## src/rtl/bcd_ctrl_pkg.sv

```systemverilog
// Shared types and constants for the BCD adder control automaton.
// Digit sums are one bit wider than a BCD digit so the carry-out is visible.
package bcd_ctrl_pkg;

    localparam int BCD_DIGIT_W     = 4;
    localparam int BCD_CORR_THRESH = 10;

    typedef enum logic [3:0] {
        S_IDLE,
        S_LOAD,
        S_LOAD_W,
        S_SUM,
        S_SUM_W,
        S_CHECK,
        S_INC_C,
        S_INC_C_W,
        S_PLUS6,
        S_PLUS6_W,
        S_INC_S,
        S_INC_S_W,
        S_DONE
    } ctrl_state_t;

    // True for both binary overflow (>=16) and the non-decimal range 10..15.
    function automatic logic needs_correction(input logic [BCD_DIGIT_W:0] digit_sum);
        return digit_sum >= (BCD_DIGIT_W + 1)'(BCD_CORR_THRESH);
    endfunction

endpackage

```

## src/rtl/bcd_add_control.sv

```systemverilog
// Moore control FSM sequencing the n-digit BCD adder datapath: load, per-digit
// add, optional +6 correction, digit advance. Every pulse state has a settle state.
module bcd_add_control
    import bcd_ctrl_pkg::*;
#(
    parameter int N   = 5,
    parameter int S_W = 4
) (
    input  logic                                clk,
    input  logic                                rst,
    input  logic                                start,
    input  logic [S_W-1:0]                      s_in,
    input  logic [N-1:0][BCD_DIGIT_W:0]         C_in,
    output logic                                state_load,
    output logic                                state_sum,
    output logic                                state_inc_c,
    output logic                                state_plus_6_c,
    output logic                                state_inc_s,
    output logic                                busy,
    output logic                                done
);

    ctrl_state_t state_q;
    ctrl_state_t state_d;

    logic                 s_done;
    logic [BCD_DIGIT_W:0] cur_digit;
    logic                 corr;

    assign s_done = (s_in >= S_W'(N));

    // Digit s is processed from the most significant storage slot downwards.
    always_comb begin
        cur_digit = '0;
        for (int i = 0; i < N; i++) begin
            if (s_in == S_W'(N - 1 - i)) begin
                cur_digit = C_in[i];
            end
        end
    end

    assign corr = !s_done && needs_correction(cur_digit);

    always_ff @(posedge clk or posedge rst) begin
        if (rst) begin
            state_q <= S_IDLE;
        end else begin
            state_q <= state_d;
        end
    end

    always_comb begin
        state_d        = S_IDLE;
        state_load     = 1'b0;
        state_sum      = 1'b0;
        state_inc_c    = 1'b0;
        state_plus_6_c = 1'b0;
        state_inc_s    = 1'b0;
        busy           = 1'b0;
        done           = 1'b0;
        case (state_q)
            S_IDLE: begin
                state_d = start ? S_LOAD : S_IDLE;
            end
            S_LOAD: begin
                state_load = 1'b1;
                busy       = 1'b1;
                state_d    = S_LOAD_W;
            end
            S_LOAD_W: begin
                busy    = 1'b1;
                state_d = s_done ? S_DONE : S_SUM;
            end
            S_SUM: begin
                state_sum = 1'b1;
                busy      = 1'b1;
                state_d   = S_SUM_W;
            end
            S_SUM_W: begin
                busy    = 1'b1;
                state_d = S_CHECK;
            end
            S_CHECK: begin
                busy    = 1'b1;
                state_d = corr ? S_INC_C : S_INC_S;
            end
            S_INC_C: begin
                state_inc_c = 1'b1;
                busy        = 1'b1;
                state_d     = S_INC_C_W;
            end
            S_INC_C_W: begin
                busy    = 1'b1;
                state_d = S_PLUS6;
            end
            S_PLUS6: begin
                state_plus_6_c = 1'b1;
                busy           = 1'b1;
                state_d        = S_PLUS6_W;
            end
            S_PLUS6_W: begin
                busy    = 1'b1;
                state_d = S_INC_S;
            end
            S_INC_S: begin
                state_inc_s = 1'b1;
                busy        = 1'b1;
                state_d     = S_INC_S_W;
            end
            S_INC_S_W: begin
                busy    = 1'b1;
                state_d = s_done ? S_DONE : S_SUM;
            end
            S_DONE: begin
                done    = 1'b1;
                busy    = 1'b1;
                state_d = S_IDLE;
            end
            default: begin
                state_d = S_IDLE;
            end
        endcase
    end

endmodule

```

## config.mk

```make
export PLATFORM = ihp-sg13g2
export DESIGN_NAME = bcd_add_control
export DESIGN_NICKNAME = d
export VERILOG_FILES = /design/src/rtl/bcd_ctrl_pkg.sv /design/src/rtl/bcd_add_control.sv
export SDC_FILE = /design/constraint.sdc
export NUM_CORES = 1
export LEC_CHECK = 0
export BUFFER_PORTS_ARGS = -buffer_cell sg13g2_buf_2
export CORE_AREA = 35 35 98 101
export CTS_CLUSTER_DIAMETER = 40
export DETAILED_ROUTE_END_ITERATION = 16
export DIE_AREA = 0 0 133 136
export SLEW_MARGIN = 20
export SYNTH_ARGS = -nofsm -noshare
export SYNTH_HDL_FRONTEND = slang
export SYNTH_SLANG_ARGS = --single-unit
```

## constraint.sdc

```tcl
create_clock -name clk -period 1.22 [get_ports clk]
set_input_delay 0.183 -clock clk [delete_from_list [all_inputs] [get_ports clk]]
set_output_delay 0.183 -clock clk [all_outputs]
set_load 0.05 [all_outputs]
```

# Word level (Yosys, flattened, before mapping)
# Cells that the tools add are included.
# W data, S select, Z words.
op_classes:
  add_sub_neg: 0
  mul: 0
  n_div: 0
  n_lt_le_gt_ge: 2
  eq_ne: 16
  shift: 0
  muxes: 16
  n_bitwise: 0
  n_reduce_logical: 6
op_table:
  columns: ["op", "count"]
  rows:
  - ["$pmux W4 S11", 1]
  - ["$mux W5", 5]
  - ["$eq A4 B3 Y1 const B", 5]
  - ["$eq A4 B4 Y1 const B", 5]
  - ["$eq A4 B2 Y1 const B", 4]
  - ["$reduce_or A12 Y1", 1]
  - ["$eq A4 B1 Y1 const B", 2]
  - ["$logic_not A4 Y1", 2]
  - ["$mux W1", 8]
  - ["$mux W4", 2]
  - ["$ge A5 B4 Y1 const B", 1]
  - ["$ge A4 B3 Y1 const B", 1]
  - ["$reduce_or A2 Y1", 1]
  - ["$logic_and A1 B1 Y1", 1]
  - ["$logic_not A1 Y1", 1]
totals:
  regBits: 4
  latch_bits: 0
  mem_bits_rw: 0
  rom_bits: 0
  input_bits: 32
  output_inout_bits: 7
  elab_cells: 41
  n_memories: 0

# Depth between registers and ports, before layout
# Gate-level depths: netlist (run 1).
depth:
  ltp_word: 10
  depth_mapped: 6
  mapped_depth_nobuf: 5

# Worst setup path before layout (run 1)
# OpenSTA, ideal clock, no wires.
synth_path:
  kind: "register to output"
  from: "reg state_q[3]"
  to: "out state_plus_6_c"
  t_arrival_ps: 996
  required_ps: 1037
  path_slack_ps: 41
  stages_incl_launch_ff: 3
  path_buffers: 0
  path_cell_list: "dfrbpq_1 inv_1 nor4_1"
synth_via:
  elab_chain_cells: 2
synth_lines:
  columns: ["item", "line", "source"]
  rows:
  - ["start, declared", "bcd_add_control.sv:23", "ctrl_state_t state_q;"]
  - ["start signal, assigned", "bcd_add_control.sv:48", "state_q <= state_d;"]
  - ["$eq A4 B4 Y1", "bcd_add_control.sv:61", "case (state_q)"]
  - ["$mux W1", "bcd_add_control.sv:61", null]
  - ["end, declared", "bcd_add_control.sv:17", "output logic state_plus_6_c,"]
# Every way passes these cells.

# Final worst setup path (run 1)
layout_path:
  from: "reg state_q[2]"
  to: "out done"
layout_via:
  elab_chain_cells: 2
layout_lines:
  columns: ["item", "line", "source"]
  rows:
  - ["$eq A4 B4 Y1", "bcd_add_control.sv:61", null]
  - ["$mux W1", "bcd_add_control.sv:61", null]
  - ["end, declared", "bcd_add_control.sv:20", "output logic done"]
# Every way passes these cells.

==> impl_results.md, run 1 <==
- Metal2 wire length: around 1400 um
- Synth Instances: 85
- Antenna violations before repair: 0
- Nets: 157
- Worst skew pair latency: 0.13 ns
- Vias after detailed routing: 686
- Total CTS buffers: 3
- First-pass GRT wire length: about 4900 um
- Max FFs per register: 4
- Worst Setup End Kind: output port
- Avg Synthesized Cell Area: around 12 um^2
- Mapped Nets: between 100 and 150
- Yosys warning count: 1
- # rows: 16
- Max IR drop VDD: about 5300 uV
- Top_reg_cell synth: dfrbpq_1
- Post-route cell area: 0.00130 mm^2
- Most common cell after layout, fill and taps aside: buf_2
- CTS Sinks: 4
- Resize count post-CTS: 0
- Reg clk slew, reported paths: roughly 0.03 ns
- Mux share of post-synthesis cell area: 0.0760
- Critical path endpoint: done
- Critical Path AT: ~0.9 ns
- Placement Cell Area: 0.00127 mm^2
- Pins Over Slew Limit: 0
- I/O Buffers: 33
- P&R area growth vs syn: 29.1%
- Compound-gate portion of the synthesized area: 0.215
- Slew @ Worst Pin: between 0.2 and 0.3 ns
- Largest registers: state_q: 4 flops
- Die Wd: around 130 um
- Initial Util: 0.264
- Clk buf depth: 2
- RSZ-0062 raised after global routing: false
- Initial DRC count: 9
- FF-to-FF End: state_q[3]
- Core Area: between 0.003 and 0.004 mm^2
- Post-synthesis sequential area ratio: 0.195
- Via density: around 5.6
- Number of synthesized register bits: 4
- Area leader, netlist: dfrbpq_1
- Root Driver: buf_2
- I/O pins: 39
- Hold Crit Class: input pin to register
- Area of the multi-input gates: ~670 um^2
- Reg area: about 200 um^2
- RR Startpoint: state_q[1]
- Yosys cell types: 24
- Die span in y: approximately 140 um
- Max Fclk: a little over 900 MHz
- Simple-Gate Fraction of Synth Area: 0.380
- Post-CTS Hold Buffers: 0
- Total negative setup slack: 0 ns
- Largest net degree at the start of global routing: 9
- RePlAce Congestion: ~0.56
- Final Hold Vio Count: 0
- Max cap viols: 0
- Number of global-route vias before repair: 770
- Post-DRT Antenna Nets: 0
- Residual DRC: 0
- Number of fill cells: 281
- Metal4 routed WL: 17 um
- Main combinational cell family by area after synthesis: simple AND/OR/NAND/NOR gates
- CP Launch Point: state_q[2]
- 1st-pass router iterations: 4
- Worst r2r path cells: 5
- Largest Register: state_q
- Wire per inst: roughly 27 um
- Area contributors post-synth: dfrbpq_1 (20%), a21oi_1 (8.1%), o21ai_1 (8.1%)
- Crit path launch type: register
- Commonest non-fill, non-tap cells in the layout: buf_2 (37), inv_1 (10), o21ai_1 (9), a21oi_1 (9), nand2_1 (8)
- Critical path class: register to output port
- PwrDens: approximately 800 mW/mm^2
- Top cell type's share of synthesized area: 0.195
- Total track usage: 0.0250
- Leakage: 157 nW
- Total congestion overflow: 0
- Worst EP required: 1.04 ns
- Post-CTS Setup Repair Bufs: 0
- Dpl cells: 120
- XOR/XNOR share of the synthesized area: 0
- Synth Cell Area: approximately 0.0010 mm^2
- Number of H-tree levels: 1
- HPWL after detailed placement: 2970 um
- Post-route insts no fill: ~120
- Tcrit/Tclk final: 0.885
- Final setup fails: 0
- Final Routed Wirelength: between 3000 and 4000 um
- Max-fanout violation count: 0
- Min Tclk post-route: 1.08 ns
- CP max FO: 8
- # Taps: 0
- Total Power: slightly above 1 mW
- Worst relative slew slack: 0.890
- R2R setup slack: 0.18 ns
- Share of cells above drive strength 1: 0.309
- Status: complete, no violations
- CTS tree: built
- Die area: approximately 0.018 mm^2
- Worst clock skew: roughly 0.0006 ns
- Diode count: 0
- Metal3 routed WL: between 1500 and 2000 um
[cell type report]
class                   instances  share of cell area
flip-flops and latches          4               0.151
inverters                      10              0.0420
clock buffers                   3              0.0210
multi-input cells              67               0.520
repair buffers                 39               0.266
[metrics by stage]
stage           util  hold WS (ns)  worst slack [ns]
2_1_floorplan      -         0.331            0.0407
3_3_place_gp   0.333         0.396             0.131
3_5_place_dp   0.333         0.405             0.105
4_1_cts        0.341         0.295             0.125
5_1_grt        0.341         0.317            0.0277
6_report       0.341         0.301             0.141
[worst max-delay path, cell delays in order, from the launching register on]
cell	delay (ns)
dfrbpq_1	0.21
buf_1	0.17
nand2_1	0.11
nor3_1	0.10
buf_2	0.17
[cells by family (layout without fill, tap and decap cells)]
| group | count (synthesis) | count (layout) |
|---|---|---|
| AND/OR/NAND/NOR | 42 | 42 |
| AO/OA/AOI/OAI | 22 | 22 |
| buffers and inverters | 14 | 52 |
| flip-flops | 4 | 4 |
| multiplexers | 3 | 3 |
[Yosys cell counts, drive strengths merged (2+ instances only)]
cell type / n
nand2b: 2
buf: 4
nor2: 6
inv: 10
o21ai: 9
nand4: 2
mux2: 2
a21oi: 9
nor2b: 5
and2: 3
nand3: 2
nor3: 7
nand2: 8
a221oi: 2
nor4: 4
dfrbpq: 4
[worst min path at each step]
| stage | startpoint | cells past startpoint | endpoint | slack, ns |
|---|---|---|---|---|
| 2_1_floorplan | state_q[1] | 1 | state_q[1] | 0.33 |
| 3_3_place_gp | state_q[1] | 1 | state_q[1] | 0.40 |
| 3_5_place_dp | state_q[1] | 1 | state_q[1] | 0.40 |
| 4_1_cts | C_in[1] | 4 | state_q[3] | 0.30 |
| 5_1_grt | C_in[1] | 4 | state_q[3] | 0.32 |
| 6_report | C_in[1] | 4 | state_q[3] | 0.30 |
[report_power, final]
group	internal, mW	switching [mW]	total, mW
registers	0.273	0.0645	0.338
logic	0.231	0.365	0.596
clock network	0.0479	0.0312	0.0792
[per-layer routing]
| layer | part of all wire | GRT usage |
|---|---|---|
| Metal3 | 0.57 | 0.0520 |
| Metal5 | 0 | 0 |
| Metal2 | 0.42 | 0.0472 |
| Metal4 | 0.0051 | 0 |
Power figures use the tool's default switching activity.
==> run 2: changes to the inputs <==
--- a/config.mk
+++ b/config.mk
@@ -5,11 +5,13 @@
 export SDC_FILE = /design/constraint.sdc
 export NUM_CORES = 1
 export LEC_CHECK = 0
+export ABC_AREA = 1
 export BUFFER_PORTS_ARGS = -buffer_cell sg13g2_buf_2
 export CORE_AREA = 35 35 98 101
 export CTS_CLUSTER_DIAMETER = 40
 export DETAILED_ROUTE_END_ITERATION = 16
 export DIE_AREA = 0 0 133 136
+export HOLD_SLACK_MARGIN = 0.03
 export SLEW_MARGIN = 20
 export SYNTH_ARGS = -nofsm -noshare
 export SYNTH_HDL_FRONTEND = slang
==> constraint.sdc (replaced) <==
create_clock -name clk -period 1 [get_ports clk]
set_input_delay 0.15 -clock clk [delete_from_list [all_inputs] [get_ports clk]]
set_output_delay 0.15 -clock clk [all_outputs]
set_load 0.05 [all_outputs]
==> run 2 against run 1 <==
  * Synthesized cell count is the same
  * Final cell count up 2.4%
  * Combinational power grew 18%
  * Largest cell class unchanged
  * Largest power group unchanged
==> impl_results.md, run 2 <==
- # rows: 16 (unchanged)
- Worst skew pair latency: 0.13 ns (about the same)
- Commonest non-fill, non-tap cells in the layout: buf_2 (32), nor2_1 (16), inv_1 (10)
- Synth Instances: 85 (unchanged)
- Leakage: 159 nW (+1.3%)
- Clk buf depth: 2 (unchanged)
- # Taps: 0 (unchanged)
- CTS Sinks: 4 (unchanged)
- CP peak stage delay: 0.21 ns (about the same)
- Most common cell after layout, fill and taps aside: buf_2
- Worst relative slew slack: 0.923 (+0.0333)
- Largest registers: state_q: 4 flops
- Pre-CTS setup slack: -0.00730 ns (-0.112 ns)
- Die area: 0.0181 mm^2 (unchanged)
- Tcrit/Tclk final: 0.947
- Count leader, synth: nor2_1
- Avg Synthesized Cell Area: 10.3 um^2 (-13%)
- Initial Util: 0.230 (-0.0334)
- Synth top cells by count: nor2_1 (17), inv_1 (10), nand2_1 (8)
- Max cap viols: 0 (unchanged)
- Max Fclk: between 1000 and 1500 MHz
- Status: complete, no violations
- RePlAce Congestion: 0.537 (-3.5%)
- Vias after detailed routing: 626 (-8.7%)
- Nets: 160 (+1.9%)
- 1st-pass router iterations: 4 (unchanged)
- Worst EP required: 0.85 ns (-0.19 ns)
- Yosys warning count: 1 (unchanged)
- Worst clock skew: 0.0000750 ns (-0.000534 ns)
- First-pass GRT wire length: 4490 um (-7.4%)
- Hold Path Stages: 3 (-1)
- Antenna violations before repair: 0 (unchanged)
- Total track usage: 0.0235 (-0.00149)
- Setup ws final: 0.0528 ns (-0.0879 ns)
- Mapped Nets: 117 (unchanged)
- Core Area: 0.00380 mm^2 (unchanged)
- Area leader, netlist: dfrbpq_1
- Max FFs per register: 4 (unchanged)
- Slowest CP cell: dfrbpq_1
- CP max FO: 4 (-4)
- Synth Cell Area: 876 um^2 (-13%)
- Initial DRC count: 11 (+2)
- Top cell type's share of synthesized area: 0.224 (+0.0283)
- Number of global-route vias before repair: 665 (-14%)
- Max IR drop VDD: 5130 uV (-4.0%)
- Die Wd: 133 um (unchanged)
- Share of cells above drive strength 1: 0.437 (+0.128)
- Hold Crit Class: input pin to register
- HPWL after detailed placement: 2780 um (-6.5%)
- Total Power: 1.21 mW (+20%)
- Pins Over Slew Limit: 0 (unchanged)
- CP top delay family: simple AND/OR/NAND/NOR gates
- Worst r2r path cells: 7 (+2)
- Residual DRC: 0 (unchanged)
- Final setup fails: 0 (unchanged)
- Slew @ Worst Pin: 0.193 ns (-0.0836 ns)
- Critical path, cell by cell: nor2_2 > inv_1 > nor2_1 > buf_8
- I/O pins: 39 (unchanged)
- Top_reg_cell synth: dfrbpq_1
- Min Tclk post-route: roughly 0.95 ns
- Post-CTS Setup Repair Bufs: 0 (unchanged)
- CTS tree: built
- Yosys cell types: 17 (-29%)
- Post-DRT Antenna Nets: 0 (unchanged)
- Largest net degree at the start of global routing: 7 (-2)
- Reg clk slew, reported paths: 0.03 ns (about the same)
- Area contributors post-synth: dfrbpq_1 (22%), nor2_1 (14%), nand2_1 (6.6%)
- PwrDens: 933 mW/mm^2 (+19%)
- Max-fanout violation count: 0 (unchanged)
- Final Hold Vio Count: 0 (unchanged)
- Total CTS buffers: 3 (unchanged)
- Root Driver: buf_2
- Post-CTS Hold Buffers: 0 (unchanged)
- Critical Path AT: 0.80 ns (-0.10 ns)
- P&R area growth vs syn: 48.4%
- Resize count post-CTS: 0 (unchanged)
- Final Routed Wirelength: 3100 um (-7.0%)
- Crit path launch type: register
- Critical path buffers and inverters: 2 (unchanged)
- Number of H-tree levels: 1 (unchanged)
- Die span in y: 136 um (unchanged)
- WP depth: 4 (unchanged)
- Post-synthesis sequential area ratio: 0.224 (+0.0283)
- Core Util, Final: 0.342 (+0.00143)
- Number of synthesized register bits: 4 (unchanged)
- Worst Setup End Kind: output port
- Total congestion overflow: 0 (unchanged)
- Critical path class: register to output port
- Wire per inst: 24.6 um (-9.2%)
- Via density: 4.97 (-11%)
- Diode count: 0 (unchanged)
- Largest Register: state_q
- I/O Buffers: 33 (unchanged)
-- run 2: changes by cell type after synthesis, sizes merged, moves of 2 or more --
| cell | delta |
|---|---|
| a21oi | -3 |
| a221oi | -2 |
| buf | -4 |
| inv | +2 |
| mux2 | -2 |
| nand2 | +5 |
| nand3 | +4 |
| nor2 | +14 |
| nor4 | -4 |
| o21ai | -4 |
-- run 2: tightest hold or removal path, cell delays in order --
cell and delay, ns:
buf_2 0.06, a21oi_1 0.08, o21ai_1 0.06
-- run 2: metal layers --
layer / share of wire / wire, um / vias to the layer above / track usage
Metal5: 0 / 0 / - / 0
Metal4: 0.0013 / 4 / 0 / 0
Metal3: 0.50 / 1560 / 2 / 0.0432
Metal2: 0.50 / 1540 / 263 / 0.0517
Metal1: - / - / 361 / -
-- run 2: power breakdown --
| group | internal (mW) | total [mW] | switching (mW) |
|---|---|---|---|
| Clock | 0.0584 | 0.0959 | 0.0374 |
| Combinational | 0.255 | 0.702 | 0.448 |
| Sequential | 0.348 | 0.415 | 0.0671 |
-- run 2: layout make-up --
| cell class | instances | area, um^2 |
|---|---|---|
| flip-flops and latches | 4 | 201 |
| fillers | 279 | 2500 |
| clock buffers | 3 | 27.2 |
| multi-input cells | 69 | 637 |
| inverters | 12 | 68.9 |
| repair buffers | 38 | 367 |
-- run 2: final timing paths --
kind                                    to        from  slack [ns]
worst min register to register  state_q[3]  state_q[3]        0.39
worst max-delay path             state_sum  state_q[2]        0.05
max in group asynchronous       state_q[2]         rst        0.70
worst max register to register  state_q[1]  state_q[2]        0.10
min in group asynchronous       state_q[0]         rst        0.28
worst min-delay path            state_q[0]       start        0.25
-- run 2: cell families after synthesis --
group,count (synthesis),synth area share
AND/OR/NAND/NOR,58,0.584
buffers and inverters,12,0.0787
AO/OA/AOI/OAI,11,0.114
flip-flops,4,0.224
-- run 2: per-stage QoR --
step | TNS (ns) | std cells | hold slack [ns] | cell area (um^2)
after floorplan | 0 | 85 | 0.301 | 884
after global placement | 0 | 123 | 0.386 | 1220
after detailed placement | -0.00730 | 123 | 0.390 | 1220
after CTS | 0 | 126 | 0.250 | 1250
after global routing | -0.00412 | 126 | 0.261 | 1300
final | 0 | 126 | 0.254 | 1300
==> run 3: changes to the inputs <==
==> constraint.sdc (replaced) <==
create_clock -name clk -period 1.1 [get_ports clk]
set_input_delay 0.165 -clock clk [delete_from_list [all_inputs] [get_ports clk]]
set_output_delay 0.165 -clock clk [all_outputs]
set_load 0.05 [all_outputs]
==> run 3 against run 2 <==
  * Worst hold slack better by 0.010 ns
  * Combinational power is 19% lower
  * Sequential power is 13% lower
  * Critical path depth is 1 higher
  * Register-to-register slack better by 0.06 ns
  * Cell area is 6.8% lower
  * Clock skew hardly changed
  * Core utilization is 2.3 points lower
  * Final cell count is 4.0% lower
  * First-iteration DRC count is 9.1% higher
  * Die area stayed put
  * Critical endpoint is now state_inc_s
  * Clock power is 10% lower
==> impl_results.md, run 3 (synthesis gave the netlist of run 2 again) <==
- Core Area: 0.00380 mm^2 (unchanged)
- Max cap viols: 0 (unchanged)
- Hold Path Stages: 3 (unchanged)
- Total track usage: 0.0225 (-0.00105)
- Metal3 routed WL: 1520 um (-2.4%)
- Tcrit/Tclk final: 0.893
- # rows: 16 (unchanged)
- PwrDens: 837 mW/mm^2 (-10%)
- Final setup fails: 0 (unchanged)
- Post-CTS Hold Buffers: 0 (unchanged)
- Pins Over Slew Limit: 0 (unchanged)
- Residual DRC: 0 (unchanged)
- CTS Sinks: 4 (unchanged)
- Max IR drop VDD: 2530 uV (-51%)
- Post-route cell area: 0.00121 mm^2 (-6.8%)
- Antenna violations before repair: 0 (unchanged)
- Metal4 routed WL: 2 um (-50%)
- RSZ-0062 raised after global routing: false
- Total negative setup slack: 0 ns (unchanged)
- # Taps: 0 (unchanged)
- Final Hold Vio Count: 0 (unchanged)
- Diode count: 0 (unchanged)
- Nets: 155 (-3.1%)
- Reg clk slew, reported paths: 0.03 ns (about the same)
- Largest registers: state_q: 4 flops
- Worst relative slew slack: 0.929 (+0.00604)
- Status: complete, no violations
- Worst clock skew: 0.000420 ns (+0.000345 ns)
- RePlAce Congestion: 0.517 (-3.6%)
- Metal2 wire length: 1520 um (-1.2%)
- Sink of the worst hold path: state_q[0]
- Clk buf depth: 2 (unchanged)
- Post-CTS Setup Repair Bufs: 0 (unchanged)
- Die Wd: 133 um (unchanged)
- Total Power: 1.01 mW (-16%)
- P&R area growth vs syn: 38.3%
- Max-fanout violation count: 0 (unchanged)
- Resize count post-CTS: 0 (unchanged)
- Via density: 5.07 (+2.1%)
- Commonest non-fill, non-tap cells in the layout: buf_2 (35), nor2_1 (16), inv_1 (10)
- Share of cells above drive strength 1: 0.405 (-0.0315)
- Initial Util: 0.230 (unchanged)
- I/O pins: 39 (unchanged)
- Post-DRT Antenna Nets: 0 (unchanged)
- Max Fclk: 1020 MHz
- Total congestion overflow: 0 (unchanged)
- Worst EP required: 0.94 ns (+0.09 ns)
- Worst skew pair latency: 0.13 ns (about the same)
- Number of H-tree levels: 1 (unchanged)
- FF-to-FF End: state_q[3]
- Largest Register: state_q
- Crit path launch type: register
- Number of fill cells: 277 (-0.72%)
- Initial DRC count: 12 (+1)
- R2R setup slack: 0.16 ns (+0.06 ns)
- Hold_sp: start
- Leakage: 165 nW (+3.8%)
- Number of global-route vias before repair: 647 (-2.7%)
- RR Startpoint: state_q[2]
- Root Driver: buf_2
- Worst Setup End Kind: output port
- CTS tree: built
- Wire per inst: 25.1 um (+2.2%)
- Worst r2r path cells: 7 (unchanged)
- Most common cell after layout, fill and taps aside: buf_2
- 1st-pass router iterations: 4 (unchanged)
- Final Routed Wirelength: 3040 um (-1.9%)
- Largest net degree at the start of global routing: 7 (unchanged)
- I/O Buffers: 33 (unchanged)
- Placement Cell Area: 0.00118 mm^2 (-3.6%)
- CP max FO: 5 (+1)
- Critical Path AT: 0.82 ns (+0.02 ns)
- Die span in y: 136 um (unchanged)
- Vias after detailed routing: 614 (-1.9%)
- Slew @ Worst Pin: 0.178 ns (-0.0151 ns)
- Die area: 0.0181 mm^2 (unchanged)
- Max FFs per register: 4 (unchanged)
- Min Hold Slack: 0.264 ns (+0.0100 ns)
- First-pass GRT wire length: 4280 um (-4.6%)
- Min Tclk post-route: just under 1 ns
- Hold Crit Class: input pin to register
- HPWL after detailed placement: 2750 um (-0.96%)
- Total CTS buffers: 3 (unchanged)
- Critical path class: register to output port
[run 3: changes by cell type in the layout (fill, tap and decap cells not counted), sizes merged]
cell  before  now
buf       41   36
[run 3: worst max-delay path by stage]
| stage | end | cells past startpoint | from | slack (ns) |
|---|---|---|---|---|
| 6_report | state_inc_s | 5 | state_q[3] | 0.12 |
| 3_5_place_dp | state_q[3] | 11 | s_in[2] | 0.06 |
| 3_3_place_gp | state_q[3] | 11 | s_in[2] | 0.07 |
| 5_1_grt | state_q[3] | 7 | state_q[2] | 0.04 |
| 4_1_cts | state_inc_s | 5 | state_q[3] | 0.06 |
| 2_1_floorplan | state_inc_s | 4 | state_q[3] | 0.06 |
[run 3: layout make-up]
class | count | area, um^2 | area share
repair buffers | 33 | 305 | 0.251
flip-flops and latches | 4 | 196 | 0.162
inverters | 12 | 68.9 | 0.0569
multi-input cells | 69 | 615 | 0.507
clock buffers | 3 | 27.2 | 0.0225
[run 3: metal layers]
layer   vias up  global-route usage  part of all wire
Metal5        -                   0                 0
Metal4        0                   0           0.00066
Metal3        2              0.0424              0.50
Metal2      263              0.0479              0.50
Metal1      349                   -                 -
[run 3: through the flow]
step                 util  worst slack [ns]  cells
floorplan               -            0.0562     85
global placement    0.309            0.0744    118
detailed placement  0.309            0.0568    118
CTS                 0.316            0.0650    121
global route        0.319            0.0435    121
finish              0.319             0.117    121
[run 3: power breakdown]
group | switching, mW | total, mW | internal (mW)
logic | 0.387 | 0.569 | 0.182
clock network | 0.0327 | 0.0859 | 0.0530
registers | 0.0539 | 0.359 | 0.306
[run 3: worst max-delay path: stages (launching register included)]
cell,delay [ns]
dfrbpq_1,0.23
inv_1,0.06
nor2_2,0.08
inv_1,0.05
nor3_1,0.10
buf_4,0.16
